===== config.mk =====
export PLATFORM = ihp-sg13g2
export DESIGN_NAME = seq1101_detector
export DESIGN_NICKNAME = d
export VERILOG_FILES = /design/src/rtl/seq_det_pkg.sv /design/src/rtl/det_counter.sv /design/src/rtl/seq1101_detector.sv
export SDC_FILE = /design/constraint.sdc
export NUM_CORES = 1
export LEC_CHECK = 0
export BUFFER_PORTS_ARGS = -buffer_cell sg13g2_buf_2
export CORE_AREA = 20 20 83 86
export DETAILED_ROUTE_END_ITERATION = 8
export DIE_AREA = 0 0 103 106
export GPL_TIMING_DRIVEN = 0
export PLACE_DENSITY = 0.39
export RECOVER_POWER = 100
export SETUP_SLACK_MARGIN = 0.05
export SLEW_MARGIN = 30
export SYNTH_ARGS = -nofsm -noshare
export SYNTH_HDL_FRONTEND = slang
export SYNTH_HIERARCHICAL = 1
export SYNTH_SLANG_ARGS = --single-unit

===== constraint.sdc =====
create_clock -name Clk -period 1.5 [get_ports Clk]
set_input_delay 0.15 -clock Clk [delete_from_list [all_inputs] [get_ports Clk]]
set_output_delay 0.15 -clock Clk [all_outputs]
set_load 0.02 [all_outputs]

===== src/rtl/seq_det_pkg.sv =====
// Shared encodings and defaults for the serial 1101 pattern detector.
package seq_det_pkg;

  localparam int STATE_W   = 3;
  localparam int DEF_CNT_W = 4;

  typedef enum logic [STATE_W-1:0] {
    S0 = 3'd0,
    S1 = 3'd1,
    S2 = 3'd2,
    S3 = 3'd3,
    S4 = 3'd4
  } state_t;

endpackage


===== src/rtl/det_counter.sv =====
// Wrap-around detection counter with a sticky overflow flag.
module det_counter
  import seq_det_pkg::*;
#(
  parameter int CNT_W = DEF_CNT_W
) (
  input  logic             Clk,
  input  logic             CLR,
  input  logic             inc,
  input  logic             CNT_CLR,
  output logic [CNT_W-1:0] Count,
  output logic             Ovf
);

  // A clear on the same edge as an increment wins, so that detection is dropped.
  always_ff @(posedge Clk or posedge CLR) begin
    if (CLR) begin
      Count <= '0;
      Ovf   <= 1'b0;
    end else if (CNT_CLR) begin
      Count <= '0;
      Ovf   <= 1'b0;
    end else if (inc) begin
      Count <= Count + CNT_W'(1);
      if (Count == '1) begin
        Ovf <= 1'b1;
      end
    end
  end

endmodule


===== src/rtl/seq1101_detector.sv =====
// Moore FSM recognising overlapping 1101 on a qualified serial stream,
// with a detection counter driven from the next-state compare.
module seq1101_detector
  import seq_det_pkg::*;
#(
  parameter int CNT_W = DEF_CNT_W
) (
  input  logic             Clk,
  input  logic             CLR,
  input  logic             EN,
  input  logic             Din,
  input  logic             CNT_CLR,
  output logic             Det,
  output logic [CNT_W-1:0] Count,
  output logic             Ovf
);

  state_t state_q;
  state_t state_d;
  logic   inc;

  always_ff @(posedge Clk or posedge CLR) begin
    if (CLR) begin
      state_q <= S0;
    end else begin
      state_q <= state_d;
    end
  end

  // With EN low the state holds, so a stall is invisible to the matcher.
  always_comb begin
    state_d = state_q;
    if (EN) begin
      unique case (state_q)
        S0:      state_d = Din ? S1 : S0;
        S1:      state_d = Din ? S2 : S0;
        S2:      state_d = Din ? S2 : S3;
        S3:      state_d = Din ? S4 : S0;
        S4:      state_d = Din ? S2 : S0;
        default: state_d = S0;
      endcase
    end
  end

  // Gating with EN keeps a stall in S4 from counting the same match twice.
  assign inc = EN && (state_d == S4);
  assign Det = (state_q == S4);

  det_counter #(
    .CNT_W(CNT_W)
  ) u_det_counter (
    .Clk    (Clk),
    .CLR    (CLR),
    .inc    (inc),
    .CNT_CLR(CNT_CLR),
    .Count  (Count),
    .Ovf    (Ovf)
  );

endmodule


; Word level (Yosys, flattened, before mapping)
; Cells that the tools add are included.
[classes]
n_addsub = 1
n_eq_ne = 6
n_mux = 11
n_reduce_logical = 6
[op_table]
columns = cell, count
row1 = 3-bit one-hot mux with 4 select lines, 1
row2 = 4-bit two-way mux, 2
row3 = 3-bit by 2-bit equality test with 1-bit output (second input constant), 2
row4 = 3-bit equality test (second input constant), 2
row5 = 3-bit two-way mux, 2
row6 = 1-bit two-way mux, 5
row7 = 4-bit by 1-bit adder with 4-bit output (second input constant), 1
row8 = 4-bit equality test (second input constant), 1
row9 = 2-bit nonzero test, 2
row10 = 3-bit by 1-bit equality test with 1-bit output (second input constant), 1
row11 = 3-bit zero test, 1
row12 = 2-bit two-way mux, 1
row13 = 2-bit AND reduction, 1
row14 = 2-bit OR reduction, 1
row15 = 1-bit logical AND, 1
[totals]
ff_bits = 8
inputBits = 5
wordCells = 27

; Longest topological paths before layout
; Gate-level depths: netlist (run 1).
[depth]
ltp_word = 8
mapped_depth = 7
depth_no_buf = 7

; Cells and area by module
; Netlist (run 1), hierarchy kept.
[by_module_without_submodules]
columns = mod, instances, cells_per_inst, area_each_um2, seq_area_each_um2
row1 = det_counter, 1, 20, 391.9, 244.9
row2 = seq1101_detector, 1, 22, 319.3, 147.0

; Worst setup path before layout (run 1)
; OpenSTA, ideal clock, no wires.
[synth_timing]
path_type = input to register
from = input EN
to = register u_det_counter.Count[3]
setup_ns = 0.122
arrival_time_ns = 0.841
required_ns = 1.378
slack_ns = 0.537
stages = 7
n_path_buf = 0
path_cell_list = nor2b_2 and3_1 nand2_2 inv_1 nand4_1 xor2_1 nor2_1
[synth_between]
elab_chain_cells = 4
[synth_lines]
columns = item, line
row1 = from (decl), seq1101_detector.sv:10  ; input logic EN,
row2 = 3-bit two-way mux, seq1101_detector.sv:33  ; if (EN) begin
row3 = 3-bit equality test, seq1101_detector.sv:46  ; assign inc = EN && (state_d == S4);
row4 = 1-bit logical AND (*), seq1101_detector.sv:46
row5 = via inc, seq1101_detector.sv:20  ; logic inc;
row6 = 2-bit nonzero test (no line) (*), --
row7 = to (signal assigned), det_counter.sv:24  ; Count <= Count + CNT_W'(1);
row8 = to (decl), det_counter.sv:11  ; output logic [CNT_W-1:0] Count,
; The timed path passes the listed nets; every way through them passes the cells marked *.
; A chain may end at the register's enable or synchronous reset.

; Worst setup path after layout (run 1)
[layout_timing]
from = register state_q[2]
to = register u_det_counter.Count[3]
[layout_between]
elab_chain_cells = 7
word_cells_on_any_way = 11
classes_between = 5 x eq/ne / 2 x mux / 4 x reduce/logical
[layout_lines]
columns = item, line
row1 = from (decl), seq1101_detector.sv:18  ; state_t state_q;
row2 = from (signal assigned), seq1101_detector.sv:26  ; state_q <= state_d;
row3 = 3-bit equality test or 3-bit by 1-bit equality test with 1-bit output (tied branches), seq1101_detector.sv:34  ; unique case (state_q)
row4 = 2-bit OR reduction (no line), --
row5 = 3-bit one-hot mux with 4 select lines, seq1101_detector.sv:34
row6 = 3-bit two-way mux (*), seq1101_detector.sv:33
row7 = 3-bit equality test (*), seq1101_detector.sv:46
row8 = 1-bit logical AND (*), seq1101_detector.sv:46
row9 = via inc, seq1101_detector.sv:20
row10 = 2-bit nonzero test (no line) (*), --
; Marks and branches as above.

==> results of run 1 <==
[per-layer routing]
metal	up-vias	wire length (microns)
Metal1	168	-
Metal2	134	463
Metal3	2	733
Metal4	0	1
Metal5	-	0
[cell usage in the layout, fill, tap and decap left out, drive strengths merged]
cell type / n
buf: 13
dfrbpq: 8
inv: 6
nand2: 4
o21ai: 4
xor2: 4
nor2: 4
nand2b: 3
nand4: 2
nand3: 2
a21oi: 1
nor2b: 1
and3: 1
nor3: 1
xnor2: 1
[sequential cells by signal (all words and copies together) (netlist names)]
signal               flops
state_q                  3
u_det_counter/Count      4
u_det_counter/Ovf        1
[logic make-up (layout without fill, tap and decap cells)]
family	after synthesis	count (layout)	share of synthesized area
flops	8	8	0.551
simple gates	18	18	0.237
compound gates	5	5	0.0638
buf+inv	6	19	0.0459
xor+xnor	5	5	0.102
[through the flow]
stage / worst slack [ns] / instance area (sq um) / power (mW) / hold slack, ns
final: 0.389 / 809 / 0.526 / 0.158
after CTS: 0.417 / 829 / 0.536 / 0.155
after detailed placement: 0.332 / 802 / 0.451 / 0.287
after global placement: 0.319 / 802 / 0.452 / 0.276
after floorplan: 0.537 / 711 / 0.424 / 0.206
after global routing: 0.242 / 809 / 0.555 / 0.155
[cells in the mapped netlist (all sizes together)]
cell type / instances / area [sq um]
and3: 1 / 12.7
o21ai: 4 / 36.3
xor2: 4 / 58.1
nand4: 2 / 21.8
nand3: 2 / 18.1
nor2b: 1 / 12.7
inv: 6 / 32.7
nand2b: 3 / 32.7
nor3: 1 / 9.07
a21oi: 1 / 9.07
dfrbpq: 8 / 392
xnor2: 1 / 14.5
nor2: 4 / 29.0
nand2: 4 / 32.7
[cell type report]
class / count / area (sq um)
Sequential cell: 8 / 392
Fill cell: 280 / 2960
Timing Repair Buffer: 10 / 78.0
Clock buffer: 3 / 27.2
Inverter: 6 / 32.7
Multi-Input combinational cell: 28 / 279
[power breakdown]
group | internal [mW] | switching [mW]
logic | 0.0408 | 0.0395
clock network | 0.0396 | 0.0461
registers | 0.333 | 0.0265
total | 0.414 | 0.112
[final timing paths]
check / to / slack [ns] / cells past startpoint
max: u_det_counter/Count[3]$_DFFE_PP0P_ / 0.39 / 7
min: u_det_counter/Count[0]$_DFFE_PP0P_ / 0.16 / 2
max reg2reg: u_det_counter/Count[3]$_DFFE_PP0P_ / 0.39 / 7
min reg2reg: u_det_counter/Ovf$_DFFE_PP0P_ / 0.30 / 2
max in group asynchronous: u_det_counter/Count[3]$_DFFE_PP0P_ / 1.15 / 2
min in group asynchronous: state_q[2]$_DFF_PP0_ / 0.26 / 2
==> results_dict.tcl, run 1 <==
set metrics [dict create \
    synth_area_per_cell_sq_um 16.9 \
    skew_ns 0.00624 \
    metal3_usage 0.0379 \
    post-cts-setup-buffers 0 \
    critPathTopFamily "simple AND/OR/NAND/NOR gates" \
    syn_to_final_growth_pct 13.8 \
    drt_iter0_drc 34 \
    slew-limit-headroom 0.942 \
    crit_chain "nor2b_1 > and3_1 > nand2_1 > inv_1 > nand4_1 > xor2_1 > nor2_1" \
    nNetsFinal 62 \
    grt_pass1_vias 336 \
    critPathLaunch "state_q[2]$_DFF_PP0_" \
    rsz0062_at_grt "false" \
    setup_tns_ns 0 \
    die_area_sq_um 10900 \
    status "finished clean" \
    grt_usage 0.0182 \
    top_usage_layer "Metal3" \
    drc 0 \
    timing.fmax_ghz 0.900 \
    antenna_cells 0 \
    drt_pass1_iterations 3 \
    clock_latency_ns 0.15 \
    initial_core_util 0.188 \
    hpwl_microns 970 \
    cts_made_buffers 3 \
    wire_per_inst_microns 21.8 \
    final_cell_count_no_fill 55 \
    die_height_microns 106 \
    critPathBufInv 1 \
    synthesis.area_sq_um 711 \
    regToRegStartpoint "state_q[2]$_DFF_PP0_" \
    peakVddDrop_mv 3.43 \
    final_antenna_net_count 0 \
    cts_tree "built" \
    endpoint_kind "flop" \
    holdBufCountCts 0 \
    hold_class "input port to flop" \
    grt_pass1_wl_microns 1990 \
    use_metal4 0 \
    min_period_ns 1.11 \
    setup_viol 0 \
    grt_start_max_net_pins 8 \
    ys_ff_latch 8 \
    worstHoldStart "CNT_CLR" \
    cts.clk_slew.worst_paths_ns 0.05 \
    synth_cells 42 \
    crit_path_top_delay_cell "dfrbpq_1" \
    gr-total-overflow 0 \
    io_buffers 10 \
    clock-sinks 8 \
    cpPeakStageDelay_ns 0.20 \
    cp.arrival_ns 1.14 \
    fin_util 0.214 \
    synth_cell_types 16 \
    drt-total-wl_microns 1200 \
    yosys_warnings 4 \
    cts_buffer_depth 2 \
    power.density_nw_per_um2 650 \
    dp.cells 52 \
    ys_seq_area_frac 0.551 \
    antenna_found_initial 0 \
    drive_gt1_frac 0.127 \
    slew_viol_final 0 \
    grtUsagemetal2 0.0340 \
    root_buffer "buf_2" \
    die_x_microns 103 \
    critPathMaxFanout 4 \
    vias 304 \
    crit_type "flop to flop" \
    required_ns 1.53 \
    num_io_pins 11 \
    vias_per_cell 5.53 \
    rows 16 \
    fin_crit_sh 0.741 \
    syn_nets 47 \
    hold_viol_final 0 \
    worstMarginPinSlew_ns 0.146 \
    place_congestion 0.510 \
    tap_cells 0 \
    crit_path_start_kind "flop" \
    post_cts_resized 0 \
    drv_cap 0 \
    drv_fanout 0 \
    leakagePower_nw 186 \
    core_sq_um 3770 \
    htreeDepth 1 \
]
No activity file was read; power rests on OpenSTA's default activity.
==> run 2: changes to the inputs <==
PLACE_DENSITY = 0.41   (was 0.39)
clock period = 0.9 ns   (was 1.5 ns; I/O delays follow)
==> results_dict.tcl, run 2 (synthesis gave the netlist of run 1 again) <==
set metrics [dict create \
    status "complete, but fails checks" \
    violations "setup timing" \
    critPathMaxFanout 3 \
    fin_util 0.233 \
    wl_metal3_microns 729 \
    rsz0062_at_grt "true" \
    final_antenna_net_count 0 \
    metal4_length_microns 0 \
    p_clk_frac 0.172 \
    switching_share 0.218 \
    vias 324 \
    grt_pass1_wl_microns 2130 \
    setup_viol 4 \
    peakVddDrop_mv 4.58 \
    hold_class "input port to flop" \
    top_register "u_det_counter/Count" \
    io_buffers 10 \
    gr-total-overflow 0 \
    r2r_slack_ns -0.07 \
    tap_cells 0 \
    cp.arrival_ns 1.01 \
    regToRegStartpoint "state_q[2]$_DFF_PP0_" \
    place_congestion 0.506 \
    nNetsFinal 68 \
    power_switching_mw 0.200 \
    worstMarginPinSlew_ns 0.152 \
    drt-total-wl_microns 1290 \
    endpoint_kind "flop" \
    required_ns 0.94 \
    cts_made_buffers 3 \
    drv_cap 0 \
    drive_gt1_frac 0.226 \
    grt_usage 0.0197 \
    grt_pass1_vias 359 \
    cts_tree "built" \
    top_regs "u_det_counter/Count x4, state_q x3, u_det_counter/Ovf x1" \
    drc 0 \
    die_height_microns 106 \
    pre_cts_ws_ns -0.153 \
    die_area_sq_um 10900 \
    hold_viol_final 0 \
    layout.cells.most_common "buf_1" \
    place_area_sq_um 806 \
    slew_viol_final 0 \
    die_x_microns 103 \
    fin_area_sq_um 880 \
    worstRegToRegCells 8 \
    skew_ns 0.00636 \
    clock-sinks 8 \
    wire_per_inst_microns 20.8 \
    p_int_mw 0.718 \
    crit_chain "nor2b_2 > and3_1 > nand2_2 > inv_4 > buf_2 > nand3_1 > xor2_1 > nor2_1" \
    crit_type "flop to flop" \
    crit_path_start_kind "flop" \
    timing.fmax_ghz 1.03 \
    antenna_cells 0 \
    largest_reg_flops 4 \
    vias_per_cell 5.23 \
    holdBufCountCts 0 \
    drv_fanout 0 \
    root_buffer "buf_2" \
    worst_slack_ns -0.0684 \
    clock_latency_ns 0.16 \
    critPathLaunch "state_q[2]$_DFF_PP0_" \
    power.density_nw_per_um2 1040 \
    leakagePower_nw 182 \
    grt_start_max_net_pins 8 \
    endpoint "u_det_counter/Count[2]$_DFFE_PP0P_" \
    final_cell_mix "buf_1, buf_2, dfrbpq_1" \
    seqPwrFrac 0.658 \
    cts_buffer_depth 2 \
    core_sq_um 3770 \
    rows 16 \
    metal2_length_microns 559 \
    reg2reg_to "u_det_counter/Count[2]$_DFFE_PP0P_" \
    cts.clk_slew.worst_paths_ns 0.05 \
    p_comb_frac 0.170 \
    drt_pass1_iterations 4 \
    syn_to_final_growth_pct 23.7 \
    initial_core_util 0.188 \
    fin_crit_sh 1.08 \
    p_total_mw 0.919 \
    htreeDepth 1 \
    crit_path_top_delay_cell "dfrbpq_2" \
    num_io_pins 11 \
    slew-limit-headroom 0.940 \
    antenna_found_initial 0 \
    min_period_ns 0.968 \
    cpPeakStageDelay_ns 0.20 \
    drt_iter0_drc 6 \
]
## run 2: cell count changes in the layout (fill, tap and decap cells not counted), sizes merged
| cell | delta |
|---|---|
| buf | +7 |
## run 2: critical path, delay by kind of cell, from the launching register on
kind	cells	cell delay (ns)
AND/OR/NAND/NOR	5	0.43
buffers and inverters	2	0.11
XOR/XNOR	1	0.11
flip-flops	1	0.20
## run 2: power groups by stage
stage | registers, mW | clock network, mW | logic (mW)
final | 0.604 | 0.158 | 0.156
after global routing | 0.612 | 0.180 | 0.176
after CTS | 0.604 | 0.166 | 0.165
after detailed placement | 0.612 | 0 | 0.142
after global placement | 0.615 | 0 | 0.139
after floorplan | 0.603 | 0 | 0.107
## run 2: how the worst min path moves through the flow
stage	slack, ns	cells after the start	to	start
after floorplan	0.15	1	u_det_counter/Count[0]$_DFFE_PP0P_	CNT_CLR
after global placement	0.26	2	u_det_counter/Count[2]$_DFFE_PP0P_	CNT_CLR
after detailed placement	0.26	2	u_det_counter/Count[0]$_DFFE_PP0P_	CNT_CLR
after CTS	0.08	2	u_det_counter/Count[0]$_DFFE_PP0P_	CNT_CLR
after global routing	0.08	2	u_det_counter/Count[2]$_DFFE_PP0P_	CNT_CLR
final	0.09	2	u_det_counter/Count[2]$_DFFE_PP0P_	CNT_CLR
## run 2: final cells by class
class / count / area (sq um)
fill: 279 / 2890
sequential: 8 / 394
multi-input combinational: 28 / 287
timing repair buffer: 16 / 127
inverter: 6 / 38.1
clock buffer: 4 / 34.5
## run 2: timing repair
item | 4_1_cts | 5_1_grt
resized for setup | 1 | 0
pin swaps | 3 | 4
setup endpoints to repair | 4 | 7
setup buffers | 9 | 2
## run 2: per-stage QoR
step	setup TNS (ns)	std cells	hold slack, ns
floorplan	0	42	0.146
global placement	-0.263	52	0.262
detailed placement	-0.302	52	0.262
CTS	-0.297	65	0.0833
global route	-0.471	62	0.0806
finish	-0.203	62	0.0896
## run 2: per-layer routing
layer,share of wire,track usage
Metal5,0,0
Metal4,0,0
Metal2,0.43,0.0423
Metal3,0.57,0.0372
==> run 3: changes to the inputs <==
BUFFER_PORTS_ARGS = -buffer_cell sg13g2_buf_4   (was -buffer_cell sg13g2_buf_2)
PLACE_DENSITY = 0.43   (was 0.41)
SYNTH_HIERARCHICAL = default   (was 1)
==> results_dict.tcl, run 3 <==
set metrics [dict create \
    pre_cts_ws_ns -0.146 \
    num_io_pins 11 \
    worstMarginPinSlew_ns 0.241 \
    p_comb_frac 0.288 \
    grt_start_max_net_pins 9 \
    regToRegStartpoint "state_q[1]$_DFF_PP0_" \
    timing.fmax_ghz 1.18 \
    yosysMostFrequentCell "dfrbpq_1" \
    switching_share 0.235 \
    crit_path_top_delay_cell "dfrbpq_2" \
    tap_cells 0 \
    yosysTopAreaCell "dfrbpq_1" \
    yosys_warnings 1 \
    drt_iter0_drc 18 \
    status "finished clean" \
    layout.cells.most_common "buf_1" \
    critPathBufInv 1 \
    initial_core_util 0.207 \
    top_regs "u_det_counter.Count x4, state_q x3, u_det_counter.Ovf x1" \
    cts_tree "built" \
    p_clk_frac 0.150 \
    seqPwrFrac 0.562 \
    setup_viol 0 \
    hold_class "input port to flop" \
    drv_cap 0 \
    gr-total-overflow 0 \
    metal2_length_microns 1040 \
    grt_usage 0.0223 \
    wire_per_inst_microns 23.5 \
    synthesis.area_sq_um 780 \
    drc 0 \
    drv_fanout 0 \
    vias_per_cell 5.42 \
    leakagePower_nw 167 \
    rsz0062_at_grt "true" \
    place_area_sq_um 936 \
    critPathTopFamily "simple AND/OR/NAND/NOR gates" \
    synth_cell_types 20 \
    crit_chain "nand4_1 > buf_4 > nor3_1 > mux2_1" \
    required_ns 0.95 \
    dp.cells 58 \
    grt_pass1_vias 384 \
    critPathLaunch "state_q[1]$_DFF_PP0_" \
    hold_ws_ns 0.0900 \
    cts_buffer_depth 2 \
    cpPeakStageDelay_ns 0.20 \
    place_congestion 0.466 \
    power.density_nw_per_um2 909 \
    clock-sinks 8 \
    yosys.area.top_type_share 0.502 \
    drt_pass1_iterations 2 \
    endpoint_kind "flop" \
    setup_tns_ns 0 \
    min_period_ns 0.850 \
    die_x_microns 103 \
    hpwl_microns 1130 \
    antenna_cells 0 \
    holdBufCountCts 0 \
    cts.clk_slew.worst_paths_ns 0.06 \
    root_buffer "buf_2" \
    syn_to_final_growth_pct 47.9 \
    io_buffers 10 \
    crit_type "flop to flop" \
    ys_ff_latch 8 \
    nNetsFinal 84 \
    cts_made_buffers 3 \
    htreeDepth 1 \
    fin_crit_sh 0.945 \
    antenna_found_initial 0 \
    slew-limit-headroom 0.904 \
    worst_slack_ns 0.0496 \
    slew_viol_final 0 \
    wl_metal3_microns 771 \
    drt-total-wl_microns 1830 \
    yosys_most_used_dff "dfrbpq_1" \
    clock_latency_ns 0.15 \
    grt_pass1_wl_microns 2530 \
    final_cell_mix "buf_1, buf_4, buf_2" \
    vias 423 \
    final_cell_count_no_fill 78 \
    peakVddDrop_mv 4.12 \
    die_area_sq_um 10900 \
    top_register "u_det_counter.Count" \
    synth_common_cells "dfrbpq_1, inv_1" \
    largest_reg_flops 4 \
    ys_seq_area_frac 0.502 \
    synth_area_leaders "dfrbpq_1, mux2_1, nor3_1" \
    final_antenna_net_count 0 \
    metal4_length_microns 17 \
    synth_area_per_cell_sq_um 16.6 \
    core_sq_um 3770 \
    p_int_mw 0.803 \
    skew_ns 0.00877 \
    fin_area_sq_um 1150 \
    drive_gt1_frac 0.359 \
    crit_path_start_kind "flop" \
    synth_cells 47 \
    cp.arrival_ns 0.90 \
    power_switching_mw 0.246 \
    worstHoldStart "CNT_CLR" \
    rows 16 \
    hold_viol_final 0 \
    n_fill_cell 271 \
    die_height_microns 106 \
    critPathMaxFanout 5 \
    syn_nets 52 \
]
-- run 3: cell count changes in the layout (fill, tap and decap cells not counted), moves of 4 or more --
cell	previous run	this run
buf_1	11	15
dfrbpq_2	1	5
dfrbpq_1	7	3
buf_4	0	8
-- run 3: layout make-up --
| class | instances | area [sq um] | share of cell area |
|---|---|---|---|
| clock buffers | 4 | 34.5 | 0.0299 |
| inverters | 5 | 29.0 | 0.0252 |
| multi-input cells | 33 | 383 | 0.332 |
| flip-flops and latches | 8 | 401 | 0.347 |
| repair buffers | 28 | 307 | 0.266 |
-- run 3: cell families after synthesis --
kind of cell | Yosys count | synth area share
buffers and inverters | 6 | 0.0442
AND/OR/NAND/NOR | 21 | 0.244
flip-flops | 8 | 0.502
XOR/XNOR | 2 | 0.0372
AO/OA/AOI/OAI | 6 | 0.0767
multiplexers | 4 | 0.0953
-- run 3: what timing repair did --
item	CTS	global route
setup buffers	4	13
pin swaps	1	7
resized for setup	6	11
endpoints found under the setup margin	6	6
-- run 3: power by group through the flow --
stage | clock network (mW) | logic [mW] | registers, mW
finish | 0.157 | 0.303 | 0.590
CTS | 0.163 | 0.188 | 0.601
floorplan | 0 | 0.0937 | 0.606
global route | 0.178 | 0.330 | 0.595
detailed placement | 0 | 0.138 | 0.617
global placement | 0 | 0.132 | 0.617
-- run 3: worst paths after layout --
path	end	slack, ns	cells after the start
worst min register to register	u_det_counter.Ovf$_DFFE_PP0P_	0.29	2
max in group asynchronous	u_det_counter.Count[3]$_DFFE_PP0P_	0.39	2
worst max-delay path	u_det_counter.Count[2]$_DFFE_PP0P_	0.05	4
worst max register to register	u_det_counter.Count[2]$_DFFE_PP0P_	0.05	4
worst min-delay path	u_det_counter.Count[0]$_DFFE_PP0P_	0.09	2
min in group asynchronous	u_det_counter.Count[1]$_DFFE_PP0P_	0.47	2
-- run 3: per-layer routing --
layer | part of all wire | up-vias | track usage
Metal5 | 0 | - | 0
Metal4 | 0.0093 | 0 | 0
Metal3 | 0.42 | 4 | 0.0375
Metal2 | 0.57 | 190 | 0.0538
Metal1 | - | 229 | -
-- run 3: metrics by stage --
step / utilization / power (mW)
after global routing: 0.306 / 1.10
final: 0.306 / 1.05
after detailed placement: 0.248 / 0.755
after floorplan: - / 0.700
after global placement: 0.246 / 0.748
after CTS: 0.275 / 0.952
